This run uses the ASAP7 PDK with modified .lib files. The gates' delay, capacitance and power values were changed, so the results differ from those of the original ASAP7. The other PDK files (.lef, .gds, wire RC) are unchanged.

[src/rtl/sleep_stage_controller.sv]
// Multi-stage sleep/wake controller for the mood core.
// Tracks AWAKE -> DROWSY -> LIGHT -> DEEP using quantised energy and stress
// indicators, drives the energy counter enables and counts sleep episodes.
// All outputs are registered from the decode of the next state.
module sleep_stage_controller #(
    parameter int unsigned IND_W         = 2,
    parameter int unsigned LOW_THR       = 2,
    parameter int unsigned STRESS_THR    = 2,
    parameter int unsigned DROWSY_CYCLES = 4,
    parameter int unsigned DEEP_DELAY    = 16,
    parameter int unsigned MIN_SLEEP     = 8,
    parameter int unsigned CNT_W         = 8,
    parameter int unsigned EP_W          = 8
) (
    input  logic             clk,
    input  logic             rst,
    input  logic [IND_W-1:0] energy_indicator,
    input  logic [IND_W-1:0] stress_indicator,
    output logic             drowsy,
    output logic             asleep,
    output logic             deep_sleep,
    output logic             en_inc,
    output logic             en_dec,
    output logic             fell_asleep,
    output logic             woke_up,
    output logic [EP_W-1:0]  episodes
);

    typedef enum logic [1:0] {
        StAwake  = 2'd0,
        StDrowsy = 2'd1,
        StLight  = 2'd2,
        StDeep   = 2'd3
    } state_e;

    // Thresholds widened by one bit so a threshold of 2^IND_W is representable.
    localparam logic [IND_W:0]   LowThr    = (IND_W + 1)'(LOW_THR);
    localparam logic [IND_W:0]   StressThr = (IND_W + 1)'(STRESS_THR);
    localparam logic [CNT_W-1:0] DrowsyLim = CNT_W'(DROWSY_CYCLES - 1);
    localparam logic [CNT_W-1:0] DeepLim   = CNT_W'(DEEP_DELAY - 1);
    localparam logic [CNT_W-1:0] SleepLim  = CNT_W'(MIN_SLEEP - 1);

    state_e           r_state;
    state_e           w_state_next;
    logic [CNT_W-1:0] r_dwell;
    logic [CNT_W-1:0] w_dwell_next;
    logic [EP_W-1:0]  r_episodes;
    logic [EP_W-1:0]  w_episodes_next;

    logic w_tired;
    logic w_stressed;
    logic w_rested;
    logic w_fell;
    logic w_woke;

    logic w_drowsy;
    logic w_asleep;
    logic w_deep;
    logic w_en_inc;
    logic w_en_dec;

    logic r_drowsy;
    logic r_asleep;
    logic r_deep;
    logic r_en_inc;
    logic r_en_dec;
    logic r_fell;
    logic r_woke;

    // Indicator classification.
    always_comb begin
        w_tired    = ({1'b0, energy_indicator} < LowThr);
        w_stressed = ({1'b0, stress_indicator} >= StressThr);
        w_rested   = (energy_indicator == {IND_W{1'b1}});
    end

    // Next-state, transition pulses and episode counter update.
    always_comb begin
        w_state_next    = r_state;
        w_fell          = 1'b0;
        w_woke          = 1'b0;
        w_episodes_next = r_episodes;
        unique case (r_state)
            StAwake: begin
                if (w_tired && !w_stressed) begin
                    w_state_next = StDrowsy;
                end
            end
            StDrowsy: begin
                if (!w_tired || w_stressed) begin
                    w_state_next = StAwake;
                end else if (r_dwell >= DrowsyLim) begin
                    w_state_next = StLight;
                    w_fell       = 1'b1;
                    if (r_episodes != {EP_W{1'b1}}) begin
                        w_episodes_next = r_episodes + EP_W'(1);
                    end
                end
            end
            StLight: begin
                // Stress beats both a rested wake and the deep-sleep timeout.
                if (w_stressed) begin
                    w_state_next = StAwake;
                    w_woke       = 1'b1;
                end else if (w_rested && (r_dwell >= SleepLim)) begin
                    w_state_next = StAwake;
                    w_woke       = 1'b1;
                end else if (r_dwell >= DeepLim) begin
                    w_state_next = StDeep;
                end
            end
            StDeep: begin
                // Stress only lightens deep sleep; it never wakes directly.
                if (w_stressed) begin
                    w_state_next = StLight;
                end else if (w_rested && (r_dwell >= SleepLim)) begin
                    w_state_next = StAwake;
                    w_woke       = 1'b1;
                end
            end
            default: begin
                w_state_next = StAwake;
            end
        endcase
    end

    // Dwell counter: restart on state change, otherwise saturating count.
    always_comb begin
        w_dwell_next = r_dwell;
        if (w_state_next != r_state) begin
            w_dwell_next = '0;
        end else if (r_dwell != {CNT_W{1'b1}}) begin
            w_dwell_next = r_dwell + CNT_W'(1);
        end
    end

    // Output decode of the next state, registered alongside the state.
    always_comb begin
        w_drowsy = (w_state_next == StDrowsy);
        w_asleep = (w_state_next == StLight) || (w_state_next == StDeep);
        w_deep   = (w_state_next == StDeep);
        w_en_inc = w_asleep;
        w_en_dec = !w_asleep;
    end

    // State, counters and registered outputs.
    always_ff @(posedge clk or posedge rst) begin
        if (rst) begin
            r_state    <= StAwake;
            r_dwell    <= '0;
            r_episodes <= '0;
            r_drowsy   <= 1'b0;
            r_asleep   <= 1'b0;
            r_deep     <= 1'b0;
            r_en_inc   <= 1'b0;
            r_en_dec   <= 1'b0;
            r_fell     <= 1'b0;
            r_woke     <= 1'b0;
        end else begin
            r_state    <= w_state_next;
            r_dwell    <= w_dwell_next;
            r_episodes <= w_episodes_next;
            r_drowsy   <= w_drowsy;
            r_asleep   <= w_asleep;
            r_deep     <= w_deep;
            r_en_inc   <= w_en_inc;
            r_en_dec   <= w_en_dec;
            r_fell     <= w_fell;
            r_woke     <= w_woke;
        end
    end

    assign drowsy      = r_drowsy;
    assign asleep      = r_asleep;
    assign deep_sleep  = r_deep;
    assign en_inc      = r_en_inc;
    assign en_dec      = r_en_dec;
    assign fell_asleep = r_fell;
    assign woke_up     = r_woke;
    assign episodes    = r_episodes;

endmodule

[config.mk]
export PLATFORM = asap7
export DESIGN_NAME = sleep_stage_controller
export DESIGN_NICKNAME = d
export VERILOG_FILES = /design/src/rtl/sleep_stage_controller.sv
export SDC_FILE = /design/constraint.sdc
export NUM_CORES = 1
export LEC_CHECK = 0
export BUFFER_PORTS_ARGS = -buffer_cell BUFx3_ASAP7_75t_R
export CORE_UTILIZATION = 40
export CORNER = WC
export CTS_CLUSTER_SIZE = 20
export DETAILED_ROUTE_END_ITERATION = 6
export HOLD_SLACK_MARGIN = 8.0
export PLACE_DENSITY_LB_ADDON = 0.12
export SETUP_SLACK_MARGIN = 15.0
export SLEW_MARGIN = 20
export SYNTH_ARGS = -nofsm -noshare
export SYNTH_HDL_FRONTEND = slang
export SYNTH_SLANG_ARGS = --single-unit
export WC_NLDM_LIB_FILES = /design/modified/asap7sc7p5t_AO_RVT_SS_nldm_211120.lib /design/modified/asap7sc7p5t_INVBUF_RVT_SS_nldm_220122.lib /design/modified/asap7sc7p5t_OA_RVT_SS_nldm_211120.lib /design/modified/asap7sc7p5t_SIMPLE_RVT_SS_nldm_211120.lib /design/modified/asap7sc7p5t_SEQ_RVT_SS_nldm_220123.lib
[constraint.sdc]
# times in ps, capacitances in fF
create_clock -name clk -period 770 [get_ports clk]
set_input_delay 38.5 -clock clk [delete_from_list [all_inputs] [get_ports clk]]
set_output_delay 38.5 -clock clk [all_outputs]
set_load 0.5 [all_outputs]
[asap7_excerpts/config.mk]
# From asap7/config.mk (excerpt)
# The design's config.mk overrides what is set with ?=.
export DONT_USE_CELLS          = *x1p*_ASAP7* *xp*_ASAP7*
export DONT_USE_CELLS          += SDF* ICG*
export MIN_ROUTING_LAYER       ?= M2
export MIN_CLK_ROUTING_LAYER   ?= M4
export MAX_ROUTING_LAYER       ?= M7
[asap7_excerpts/tech.lef]
# From asap7/lef/asap7_tech_1x_201209.lef (excerpt)
LAYER M1
  TYPE ROUTING ;
  DIRECTION VERTICAL ;
  PITCH 0.036 ;
  WIDTH 0.018 ;
END M1
LAYER M2
  TYPE ROUTING ;
  DIRECTION HORIZONTAL ;
  WIDTH 0.018 ;
  PITCH 0.045 0.036 ;
END M2
LAYER M3
  TYPE ROUTING ;
  DIRECTION VERTICAL ;
  PITCH 0.036 ;
  WIDTH 0.018 ;
END M3
LAYER M4
  TYPE ROUTING ;
  DIRECTION HORIZONTAL ;
  PITCH 0.048 ;
  WIDTH 0.024 ;
END M4
LAYER M5
  TYPE ROUTING ;
  DIRECTION VERTICAL ;
  PITCH 0.048 ;
  WIDTH 0.024 ;
END M5
LAYER M6
  TYPE ROUTING ;
  DIRECTION HORIZONTAL ;
  PITCH 0.064 ;
  WIDTH 0.032 ;
END M6
LAYER M7
  TYPE ROUTING ;
  DIRECTION VERTICAL ;
  PITCH 0.064 ;
  WIDTH 0.032 ;
  TYPE ROUTING ;
  DIRECTION VERTICAL ;
END M7
# From asap7/lef/asap7sc7p5t_28_R_1x_220121a.lef (excerpt)
SITE asap7sc7p5t
  CLASS CORE ;
  SIZE 0.054 BY 0.270 ;
END asap7sc7p5t
[asap7_excerpts/setRC.tcl]
# From asap7/setRC.tcl (excerpt)
# kohm/um and fF/um, for estimates until the routed wires are extracted.
set_layer_rc -layer M2 -resistance 4.62311E-02 -capacitance 1.84542E-01
set_layer_rc -layer M3 -resistance 3.63251E-02 -capacitance 1.53955E-01
set_layer_rc -layer M4 -resistance 2.03083E-02 -capacitance 1.89434E-01
set_layer_rc -layer M5 -resistance 1.93005E-02 -capacitance 1.71593E-01
set_layer_rc -layer M6 -resistance 1.18619E-02 -capacitance 1.76146E-01
set_layer_rc -layer M7 -resistance 1.25311E-02 -capacitance 1.47030E-01
set_wire_rc -signal -resistance 3.23151E-02 -capacitance 1.73323E-01
set_wire_rc -clock -resistance 5.13971E-02 -capacitance 1.44549E-01
[asap7_excerpts/modified/cells.lib]
/* modified .lib: these are not the original PDK's values */
/* Excerpt of the modified library that the flow read. Cells: for some kinds of gate, the type with
   the most instances after synthesis. It also covers part of the worst setup path after layout.
   Delay tables are given for some arcs of that path, cut to the rows and columns near its slews and
   loads. Further tables are examples, with their first few index points only. Units and nominal
   conditions, the same in each file, are given once. Other cells, attributes and tables are
   omitted. */
/* /design/modified/asap7sc7p5t_AO_RVT_SS_nldm_211120.lib (modified) */
library (asap7sc7p5t_AO_RVT_SS_nldm_211120) {
  delay_model : table_lookup;
  capacitive_load_unit (1,ff);
  leakage_power_unit : "1pW";
  time_unit : "1ps";
  voltage_unit : "1V";
  input_threshold_pct_fall : 50;
  input_threshold_pct_rise : 50;
  nom_voltage : 0.63;
  output_threshold_pct_fall : 50;
  output_threshold_pct_rise : 50;
  slew_lower_threshold_pct_fall : 10;
  slew_lower_threshold_pct_rise : 10;
  slew_upper_threshold_pct_fall : 90;
  slew_upper_threshold_pct_rise : 90;
  lu_table_template (delay_template_7x7_x1) {
    variable_1 : input_net_transition;
    variable_2 : total_output_net_capacitance;
  }
  cell (AO21x1_ASAP7_75t_R) {
    area : 0.08748;
    leakage_power () {
      value : 4052.75;
    }
    pin (Y) {
      direction : output;
      function : "(A1 * A2) + (B)";
      max_capacitance : 46.08;
      timing () {
        related_pin : "A2";
        timing_sense : positive_unate;
        timing_type : combinational;
        cell_rise (delay_template_7x7_x1) {
          index_1 ("40, 80");
          index_2 ("1.44, 2.88");
          values ( \
            "55.278, 68.5607", \
            "65.7847, 79.3075" \
          );
        }
      }
    }
    pin (A1) {
      direction : input;
      capacitance : 0.571102;
      rise_capacitance : 0.571102;
      fall_capacitance : 0.562837;
    }
    pin (A2) {
      direction : input;
      capacitance : 0.58636;
      rise_capacitance : 0.586096;
      fall_capacitance : 0.58636;
    }
    pin (B) {
      direction : input;
      capacitance : 0.587347;
      rise_capacitance : 0.583129;
      fall_capacitance : 0.587347;
    }
  }
}
/* /design/modified/asap7sc7p5t_INVBUF_RVT_SS_nldm_220122.lib (modified) */
library (asap7sc7p5t_INVBUF_RVT_SS_nldm_211120) {
  lu_table_template (delay_template_7x7_x1) {
    variable_1 : input_net_transition;
    variable_2 : total_output_net_capacitance;
  }
  power_lut_template (power_template_7x7_x1) {
    variable_1 : input_transition_time;
    variable_2 : total_output_net_capacitance;
  }
  cell (BUFx2_ASAP7_75t_R) {
    area : 0.0729;
    leakage_power () {
      value : 3545.49;
    }
    pin (Y) {
      direction : output;
      function : "A";
      max_capacitance : 92.16;
      timing () {
        related_pin : "A";
        timing_sense : positive_unate;
        timing_type : combinational;
        cell_rise (delay_template_7x7_x1) {
          index_1 ("5, 10, 20");
          index_2 ("1.44, 2.88, 5.76");
          values ( \
            "21.4782, 26.1402, 34.6416", \
            "23.1477, 27.8305, 36.2444", \
            "26.3094, 30.95, 39.4591" \
          );
        }
      }
    }
    pin (A) {
      direction : input;
      capacitance : 0.44572;
      rise_capacitance : 0.44572;
      fall_capacitance : 0.44561;
    }
  }
  cell (INVx1_ASAP7_75t_R) {
    area : 0.04374;
    leakage_power () {
      value : 947.592;
    }
    pin (Y) {
      direction : output;
      function : "!A";
      max_capacitance : 46.08;
      internal_power () {
        related_pin : "A";
        rise_power (power_template_7x7_x1) {
          index_1 ("5, 10");
          index_2 ("0.72, 1.44, 2.88");
          values ( \
            "0.100672, 0.102226, 0.103331", \
            "0.0977945, 0.10001, 0.101312" \
          );
        }
      }
    }
    pin (A) {
      direction : input;
      capacitance : 0.572978;
      rise_capacitance : 0.572978;
      fall_capacitance : 0.572331;
    }
  }
  cell (INVx4_ASAP7_75t_R) {
    area : 0.08748;
    pin (Y) {
      direction : output;
      function : "!A";
      max_capacitance : 184.32;
      timing () {
        related_pin : "A";
        timing_sense : negative_unate;
        timing_type : combinational;
        cell_fall (delay_template_7x7_x1) {
          index_1 ("40, 80");
          index_2 ("2.88, 5.76");
          values ( \
            "18.3809, 24.5956", \
            "24.7908, 33.4394" \
          );
        }
      }
    }
    pin (A) {
      direction : input;
      capacitance : 2.14923;
      rise_capacitance : 2.14923;
      fall_capacitance : 2.14734;
    }
  }
}
/* /design/modified/asap7sc7p5t_OA_RVT_SS_nldm_211120.lib (modified) */
library (asap7sc7p5t_OA_RVT_SS_nldm_211120) {
  lu_table_template (delay_template_7x7_x1) {
    variable_1 : input_net_transition;
    variable_2 : total_output_net_capacitance;
  }
  cell (OAI21x1_ASAP7_75t_R) {
    area : 0.11664;
    leakage_power () {
      value : 2806.54;
    }
    pin (Y) {
      direction : output;
      function : "(!A1 * !A2) + (!B)";
      max_capacitance : 46.08;
      timing () {
        related_pin : "A1";
        timing_sense : negative_unate;
        timing_type : combinational;
        cell_rise (delay_template_7x7_x1) {
          index_1 ("5, 10, 20");
          index_2 ("0.72, 1.44, 2.88");
          values ( \
            "13.9031, 18.2052, 26.6773", \
            "15.2011, 19.4827, 28.0157", \
            "17.9845, 22.277, 30.8256" \
          );
        }
      }
    }
    pin (A1) {
      direction : input;
      capacitance : 1.01796;
      rise_capacitance : 1.01796;
      fall_capacitance : 1.0083;
    }
    pin (A2) {
      direction : input;
      capacitance : 0.865623;
      rise_capacitance : 0.865623;
      fall_capacitance : 0.863774;
    }
    pin (B) {
      direction : input;
      capacitance : 1.15588;
      rise_capacitance : 1.15497;
      fall_capacitance : 1.15588;
    }
  }
}
/* /design/modified/asap7sc7p5t_SIMPLE_RVT_SS_nldm_211120.lib (modified) */
library (asap7sc7p5t_SIMPLE_RVT_SS_nldm_211120) {
  lu_table_template (delay_template_7x7_x1) {
    variable_1 : input_net_transition;
    variable_2 : total_output_net_capacitance;
  }
  power_lut_template (power_template_7x7_x1) {
    variable_1 : input_transition_time;
    variable_2 : total_output_net_capacitance;
  }
  cell (AND3x1_ASAP7_75t_R) {
    area : 0.08748;
    leakage_power () {
      value : 3347.32;
    }
    pin (Y) {
      direction : output;
      function : "(A * B * C)";
      max_capacitance : 46.08;
    }
    pin (A) {
      direction : input;
      capacitance : 0.460881;
      rise_capacitance : 0.459519;
      fall_capacitance : 0.460881;
    }
    pin (B) {
      direction : input;
      capacitance : 0.429352;
      rise_capacitance : 0.429352;
      fall_capacitance : 0.421667;
    }
    pin (C) {
      direction : input;
      capacitance : 0.428688;
      rise_capacitance : 0.428688;
      fall_capacitance : 0.419518;
    }
  }
  cell (AND5x2_ASAP7_75t_R) {
    area : 0.2916;
    pin (Y) {
      direction : output;
      function : "(A * B * C * D * E)";
      max_capacitance : 368.64;
      timing () {
        related_pin : "D";
        timing_sense : positive_unate;
        timing_type : combinational;
        cell_rise (delay_template_7x7_x1) {
          index_1 ("40, 80");
          index_2 ("5.76, 11.52");
          values ( \
            "103.345, 129.629", \
            "112.279, 138.581" \
          );
        }
      }
    }
    pin (A) {
      direction : input;
      capacitance : 0.781884;
      rise_capacitance : 0.779713;
      fall_capacitance : 0.781884;
    }
    pin (B) {
      direction : input;
      capacitance : 0.743487;
      rise_capacitance : 0.743487;
      fall_capacitance : 0.717551;
    }
    pin (C) {
      direction : input;
      capacitance : 0.766345;
      rise_capacitance : 0.766345;
      fall_capacitance : 0.739875;
    }
    pin (D) {
      direction : input;
      capacitance : 0.740867;
      rise_capacitance : 0.740867;
      fall_capacitance : 0.708254;
    }
    pin (E) {
      direction : input;
      capacitance : 0.729179;
      rise_capacitance : 0.729179;
      fall_capacitance : 0.697364;
    }
  }
  cell (NAND2x1_ASAP7_75t_R) {
    area : 0.08748;
    leakage_power () {
      value : 1478.86;
    }
    pin (Y) {
      direction : output;
      function : "(!A) + (!B)";
      max_capacitance : 46.08;
      timing () {
        related_pin : "A";
        timing_sense : negative_unate;
        timing_type : combinational;
        cell_rise (delay_template_7x7_x1) {
          index_1 ("5, 10");
          index_2 ("0.72, 1.44, 2.88");
          values ( \
            "19.776, 26.0467, 38.3239", \
            "21.9483, 28.2728, 40.601" \
          );
        }
      }
    }
    pin (A) {
      direction : input;
      capacitance : 1.06363;
      rise_capacitance : 1.06363;
      fall_capacitance : 1.02628;
    }
    pin (B) {
      direction : input;
      capacitance : 1.06311;
      rise_capacitance : 1.063;
      fall_capacitance : 1.06311;
    }
  }
  cell (NOR2x1_ASAP7_75t_R) {
    area : 0.08748;
    leakage_power () {
      value : 3760.03;
    }
    pin (Y) {
      direction : output;
      function : "(!A * !B)";
      max_capacitance : 46.08;
      timing () {
        related_pin : "A";
        timing_sense : negative_unate;
        timing_type : combinational;
        cell_rise (delay_template_7x7_x1) {
          index_1 ("5, 10, 20");
          index_2 ("0.72, 1.44");
          values ( \
            "17.0125, 22.6857", \
            "19.0037, 24.7189", \
            "22.4507, 28.2086" \
          );
        }
      }
      internal_power () {
        related_pin : "B";
        rise_power (power_template_7x7_x1) {
          index_1 ("5, 10, 20");
          index_2 ("0.72, 1.44, 2.88");
          values ( \
            "0.216666, 0.219819, 0.221551", \
            "0.210857, 0.214639, 0.217804", \
            "0.206171, 0.209248, 0.213972" \
          );
        }
      }
    }
    pin (A) {
      direction : input;
      capacitance : 0.921401;
      rise_capacitance : 0.89483;
      fall_capacitance : 0.921401;
    }
    pin (B) {
      direction : input;
      capacitance : 0.936541;
      rise_capacitance : 0.936541;
      fall_capacitance : 0.934852;
    }
  }
  cell (OR4x1_ASAP7_75t_R) {
    area : 0.10206;
    leakage_power () {
      value : 2034.91;
    }
    pin (Y) {
      direction : output;
      function : "(A) + (B) + (C) + (D)";
      max_capacitance : 46.08;
    }
    pin (A) {
      direction : input;
      capacitance : 0.45981;
      rise_capacitance : 0.45981;
      fall_capacitance : 0.457471;
    }
    pin (B) {
      direction : input;
      capacitance : 0.4232;
      rise_capacitance : 0.417889;
      fall_capacitance : 0.4232;
    }
    pin (C) {
      direction : input;
      capacitance : 0.419858;
      rise_capacitance : 0.413296;
      fall_capacitance : 0.419858;
    }
    pin (D) {
      direction : input;
      capacitance : 0.435705;
      rise_capacitance : 0.427692;
      fall_capacitance : 0.435705;
    }
  }
  cell (OR5x1_ASAP7_75t_R) {
    area : 0.11664;
    pin (Y) {
      direction : output;
      function : "(A) + (B) + (C) + (D) + (E)";
      max_capacitance : 46.08;
      timing () {
        related_pin : "A";
        timing_sense : positive_unate;
        timing_type : combinational;
        cell_fall (delay_template_7x7_x1) {
          index_1 ("10, 20, 40");
          index_2 ("2.88, 5.76, 11.52");
          values ( \
            "80.6252, 99.3737, 131.577", \
            "82.2689, 101.04, 133.23", \
            "86.5904, 105.361, 137.514" \
          );
        }
      }
    }
    pin (A) {
      direction : input;
      capacitance : 0.400938;
      rise_capacitance : 0.400938;
      fall_capacitance : 0.39921;
    }
    pin (B) {
      direction : input;
      capacitance : 0.360833;
      rise_capacitance : 0.355657;
      fall_capacitance : 0.360833;
    }
    pin (C) {
      direction : input;
      capacitance : 0.359551;
      rise_capacitance : 0.352813;
      fall_capacitance : 0.359551;
    }
    pin (D) {
      direction : input;
      capacitance : 0.360613;
      rise_capacitance : 0.352677;
      fall_capacitance : 0.360613;
    }
    pin (E) {
      direction : input;
      capacitance : 0.391486;
      rise_capacitance : 0.382729;
      fall_capacitance : 0.391486;
    }
  }
  cell (TIEHIx1_ASAP7_75t_R) {
    area : 0.04374;
    leakage_power () {
      value : 2.99058;
    }
    pin (H) {
      direction : output;
      function : "1";
    }
  }
  cell (XNOR2x2_ASAP7_75t_R) {
    area : 0.16038;
    leakage_power () {
      value : 4854.34;
    }
    pin (Y) {
      direction : output;
      function : "(A * B) + (!A * !B)";
      max_capacitance : 92.16;
      timing () {
        related_pin : "A";
        timing_sense : positive_unate;
        timing_type : combinational;
        when : "B";
        cell_rise (delay_template_7x7_x1) {
          index_1 ("5, 10");
          index_2 ("1.44, 2.88, 5.76");
          values ( \
            "32.8704, 38.9367, 49.4181", \
            "34.2346, 40.303, 50.7854" \
          );
        }
      }
    }
    pin (A) {
      direction : input;
      capacitance : 0.775884;
      rise_capacitance : 0.775184;
      fall_capacitance : 0.775884;
    }
    pin (B) {
      direction : input;
      capacitance : 0.73856;
      rise_capacitance : 0.73856;
      fall_capacitance : 0.665337;
    }
  }
}
/* /design/modified/asap7sc7p5t_SEQ_RVT_SS_nldm_220123.lib (modified) */
library (asap7sc7p5t_SEQ_RVT_SS_nldm_220123) {
  lu_table_template (delay_template_7x7) {
    variable_1 : input_net_transition;
    variable_2 : total_output_net_capacitance;
  }
  power_lut_template (passive_power_template_7x1) {
    variable_1 : input_transition_time;
  }
  cell (DFFASRHQNx1_ASAP7_75t_R) {
    area : 0.37908;
    leakage_power () {
      value : 10251.2;
    }
    pin (QN) {
      direction : output;
      function : "IQN";
      max_capacitance : 46.08;
      timing () {
        related_pin : "CLK";
        timing_sense : non_unate;
        timing_type : rising_edge;
        cell_rise (delay_template_7x7) {
          index_1 ("20, 40, 80");
          index_2 ("2.88, 5.76");
          values ( \
            "94.3966, 114.925", \
            "100.762, 121.298", \
            "110.792, 131.328" \
          );
        }
      }
    }
    pin (CLK) {
      direction : input;
      capacitance : 0.433982;
      rise_capacitance : 0.433982;
      fall_capacitance : 0.433396;
      internal_power () {
        when : "(!D * !RESETN * !SETN * !QN)";
        rise_power (passive_power_template_7x1) {
          index_1 ("5, 10, 20");
          values ( \
            "0.365101, 0.362397, 0.358114" \
          );
        }
      }
    }
    pin (D) {
      direction : input;
      capacitance : 0.527811;
      rise_capacitance : 0.527811;
      fall_capacitance : 0.521693;
    }
    pin (RESETN) {
      direction : input;
      capacitance : 0.704025;
      rise_capacitance : 0.704025;
      fall_capacitance : 0.701066;
    }
    pin (SETN) {
      direction : input;
      capacitance : 1.02641;
      rise_capacitance : 1.02641;
      fall_capacitance : 1.0259;
    }
    ff (IQN,IQNN) {
      clear : "!SETN";
      clocked_on : "CLK";
      next_state : "!D";
      preset : "!RESETN";
    }
  }
}
# results with the modified .lib
# == Word-level counts from Yosys, hierarchy flattened ==
# Cells that the tools add are included.
# totals
reg_bits,24
out_inout_bits,15
inputBits,6
# classes
n_bitwise,1
n_eq_ne,10
n_lt_le_gt_ge,5
n_addsub,2
n_mux,18
n_reduce_logical,10
# ops
op,n
$add A8 B1 Y8 const B,2
$mux W2,8
$mux W8,2
$ne A8 B8 Y1 const B,2
$eq A2 B2 Y1 const B,5
$ge A8 B2 Y1 const B,1
$ge A8 B3 Y1 const B,1
$ge A8 B4 Y1 const B,1
$pmux W2 S4,1
$mux W1,6
$eq A2 B1 Y1 const B,2
$reduce_and A4 Y1,1
$logic_not A1 Y1,3
$ge A2 B2 Y1 const B,1
$logic_and A1 B1 Y1,2
$logic_not A2 Y1,1
$logic_or A1 B1 Y1,2
$lt A2 B2 Y1 const B,1
$ne A2 B2 Y1,1
$pmux W1 S2,1
$reduce_bool A2 Y1,1
$not A1 Y1,1

# == Longest topological paths before layout ==
# depth
ltp_word,8
depth_mapped,8
depth_no_buf,6

# == Worst setup path before layout ==
# OpenSTA, ideal clock, no wires.
# synth_timing
path_type,reg2reg
startpoint,reg r_dwell[5]
endpoint,reg r_dwell[4]
setup_time_ps,39.0
path_slack_ps,292.4
period_less_slack_ps,477.6
n_path_buf,2
t_required_ps,731.0
t_arrival_ps,438.6
path_stages_with_launch,8
cell_sequence,DFFASRHQNx1 > AND5x2 > NAND2x1 > AO32x1 > BUFx3 > OR5x1 > BUFx6f > AOI211x1
# synth_between
elab_chain_len,7
# synth_rtl
element,line,rtl
"start, declared",45,logic [CNT_W-1:0] r_dwell;
"start signal, assigned",161,r_dwell <= w_dwell_next;
$ge A8 B4 Y1 or $ge A8 B3 Y1 (tied branches),"108, 105, 116",
$mux W2 or $logic_and A1 B1 Y1 (tied branches),"108, 105, 116",
"$mux W2, on equally long branches","105, 116",
"$mux W2, on equally long branches","102, 114",
$pmux W2 S4,83,unique case (r_state)
$ne A2 B2 Y1,130,if (w_state_next != r_state) begin
$mux W8 or $reduce_bool A2 Y1 (tied branches),-,
# Several ways; a longest one is shown, not always the timed one.
# A chain may end at the register's enable or synchronous reset.

# == Worst setup path in the final report ==
# Ends and elaborated chain as after synthesis.

# == Use of the excerpt's cells after synthesis ==
# synth_cells_by_type
cell_type,n,total_area_um2
DFFASRHQNx1,23,8.719
INVx1,19,0.831
NOR2x1,12,1.050
OAI21x1,7,0.816
NAND2x1,5,0.437
BUFx2,5,0.364
OR4x1,4,0.408
AND3x1,4,0.350
XNOR2x2,3,0.481
AO21x1,3,0.262
OR5x1,2,0.233
AND5x2,1,0.292
INVx4,1,0.087
TIEHIx1,1,0.044
types not in the excerpt (15),31,3.528
total,121,17.904

# == Cell delays on the worst setup path of the routed design ==
# With extracted wires. A load is pins plus wire; the timer also models wire resistance, so a delay can differ from the table's value at that load.
# layout_path_start
path_type,reg2reg
launch_clock_arrival_ps,59.9
# layout_path_arcs
cell_type,arc,edges,wire_delay_in_ps,input_slew_ps,output_load_fF,cell_delay_ps,out_arrival_ps
DFFASRHQNx1,CLK to QN,rise to rise,0.0,49.8,4.32,113.3,173.2
AND5x2,D to Y,rise to rise,0.4,77.6,2.86,98.4,272.1
AO21x1,A2 to Y,rise to rise,0.2,45.4,1.67,58.8,331.1
OR2x2,B to Y,rise to rise,0.1,43.0,4.45,51.1,382.3
INVx4,A to Y,rise to fall,0.1,40.9,2.86,18.4,400.9
OR5x1,A to Y,fall to fall,0.1,18.7,9.12,118.2,519.2
AOI211x1,B to Y,fall to rise,2.7,121.0,0.57,45.7,567.6
# layout_path_end
t_arrival_ps,567.6
t_required_ps,802.9
path_slack_ps,235.2

# results with the modified .lib
==> flow_summary.json <==
{
  "crit_buf_inv": 1,
  "num_io_pins": 21,
  "cts_resized": 0,
  "dp_cells": 201,
  "synth_cell_types": 29,
  "crit_chain": "AND5x2 > AO21x1 > OR2x2 > INVx4 > OR5x1 > AOI211x1",
  "critPathKind": "register to register",
  "arrival_ps": 568,
  "peakVddDrop_uv": 1050,
  "drtIter0Drc": 9,
  "drive_gt1_share_pct": 28.9,
  "layout_common_cells": "DFFASRHQNx1, TIEHIx1, BUFx3",
  "cts_tree": "done",
  "cellPowerDensity_nw_per_um2": 4650,
  "cts.clk_slew.worst_paths_ps": 55,
  "clockRootBuffer": "BUFx2",
  "die-area_sq_um": 75.5,
  "yosys.area.top_type": "DFFASRHQNx1",
  "grt_max_degree": 24,
  "viasPerCell": 5.29,
  "drc_errors": 0,
  "synthTopCellsByArea": "DFFASRHQNx1, NOR2x1, INVx1",
  "clock_latency_ps": 62,
  "ys_seq_area_share_pct": 48.7,
  "area_growth_pct": 20.4,
  "cts_sinks": 23,
  "outcome": "finished, final reports clean",
  "power_leakage_nw": 455,
  "end_kind": "register",
  "layout.nets": 166,
  "synth_comb_area_leader": "simple AND/OR/NAND/NOR gates",
  "required_ps": 803,
  "slowest_stage": "OR5x1",
  "gp_congestion": 0.498,
  "htree_levels": 1,
  "overflow": 0,
  "skew_ps": 7.52,
  "fin_crit_sh_pct": 69.5,
  "grt_pass1_wl_um": 447,
  "relSlewSlack_pct": 54.4,
  "syn_area_per_cell_sq_um": 0.148,
  "setup_viol": 0,
  "setup-tns-final_ps": 0,
  "crit_family": "simple AND/OR/NAND/NOR gates",
  "syn_inst": 121,
  "grt_pass1_vias": 1039,
  "initial_utilization_pct": 41.6,
  "synth-xor-area-share_pct": 5.37,
  "rsz0062_at_grt": "no",
  "wirelength_um": 266,
  "synthAdderAreaFrac_pct": 0,
  "synth-compound-area-share_pct": 12.9,
  "clk_path_buf_depth": 2,
  "postRouteAntennaNets": 0,
  "wl_per_cell_um": 1.29,
  "ys_ff_latch": 23,
  "instances_no_fill": 207,
  "slowest_delay_ps": 118,
  "port_buffers": 19,
  "yosys_warnings": 1,
  "yosysTopAreaCellShare_pct": 48.7,
  "final_hold_viol_count": 0,
  "track_usage_pct": 4.60,
  "core_area_sq_um": 43.0,
  "die_h_um": 8.69,
  "vias": 1096,
  "syn_area_sq_um": 17.9,
  "dp_hpwl_um": 204,
  "worstMarginPinSlew_ps": 146,
  "rows": 24,
  "holdCritPathClass": "input port to async pin",
  "first_pass_iters": 3,
  "cap_violations": 0,
  "die_w_um": 8.69,
  "yosys.area_share.simple_pct": 22.6,
  "cts_buffers": 3,
  "worst_slack_ps": 235,
  "finalCriticalPeriod_ps": 535,
  "diodes": 0,
  "cp_max_fo": 8,
  "post-route-util_pct": 50.1,
  "pre_cts_slack_ps": 233,
  "fmax_mhz": 1870,
  "postCtsSetupBuffers": 0,
  "slew_violations": 0,
  "cp-start-kind": "register"
}
## timing repair
| action | in CTS | in global routing |
|---|---|---|
| hold buffers | 2 | 0 |
| endpoints found under the setup margin | 0 | 0 |
| endpoints found under the hold margin | 19 | 0 |
## logic make-up (layout without fill, tap and decap cells)
logic type	Yosys count	in the layout
simple gates	41	41
other cells	1	23
xor+xnor	6	6
compound gates	20	20
flops	23	23
buf+inv	30	46
## power by group
group	switching [W]	internal [W]
combinational	0.0000114	0.0000200
sequential	0.00000544	0.0000489
clock	0.00000809	0.00000586
total	0.0000249	0.0000748
## synth_stat cells
cell	count
OA211x2	2
OR5x1	2
XOR2x2	3
AO21x1	3
OR2x2	4
AND4x1	1
OR4x1	4
NOR3x1	1
AO32x1	1
AOI211x1	2
AND5x2	1
AND3x1	4
BUFx6f	1
AND2x2	1
TIEHIx1	1
OAI21x1	7
AND4x2	2
DFFASRHQNx1	23
BUFx4f	1
BUFx2	5
NAND2x1	5
OR3x1	4
XNOR2x2	3
AOI21x1	2
INVx1	19
INVx4	1
BUFx3	3
OA21x2	3
NOR2x1	12
## stage by stage
| stage | power, W | instance area (sq um) | hold slack [ps] |
|---|---|---|---|
| 2_1_floorplan | 0.0000806 | 18.9 | 76.9 |
| 3_3_place_gp | 0.0000872 | 21.1 | 80.5 |
| 3_5_place_dp | 0.0000875 | 21.1 | 80.7 |
| 4_1_cts | 0.000101 | 21.5 | 24.8 |
| 5_1_grt | 0.000104 | 21.5 | 22.6 |
| 6_report | 0.000100 | 21.5 | 25.9 |
## registers in the layout (all words and copies together) (netlist names)
name / cells
r_dwell: 8
fell_asleep: 1
deep_sleep: 1
en_dec: 1
r_state: 2
drowsy: 1
woke_up: 1
episodes: 8
## cell type report
cell class,instances,area [sq um]
clock buffer,3,0.219
clock inverter,1,0.0583
fill,231,21.5
inverter,20,0.919
multi-input combinational,67,7.33
sequential,23,8.72
tap,48,1.40
tie,23,1.01
timing repair buffer,22,1.90
## routing by layer
metal | track usage [%] | up-vias | routed length (um)
M2 | 10.5 | 608 | 113
M6 | 0 | 0 | 0
M5 | 2.32 | 0 | 11
M4 | 1.51 | 12 | 16
M1 | - | 442 | -
M7 | 0 | - | 0
M3 | 8.42 | 34 | 125
## path summary, 6_finish.rpt
kind	startpoint	to	slack, ps	cells after the start
worst min register to register	episodes[0]	episodes[0]	96	1
worst max-delay path	r_dwell[5]	r_dwell[4]	235	6
worst min-delay path	rst	episodes[4]	26	4
worst max register to register	r_dwell[5]	r_dwell[4]	235	6
min in group clk	stress_indicator[1]	r_state[1]	26	4
max in group asynchronous	rst	r_state[0]	708	4
## tightest hold or removal path, delay by kind of cell
kind     cells  cell delay, ps
buf+inv      4             101
No activity file was read; power rests on OpenSTA's default activity.
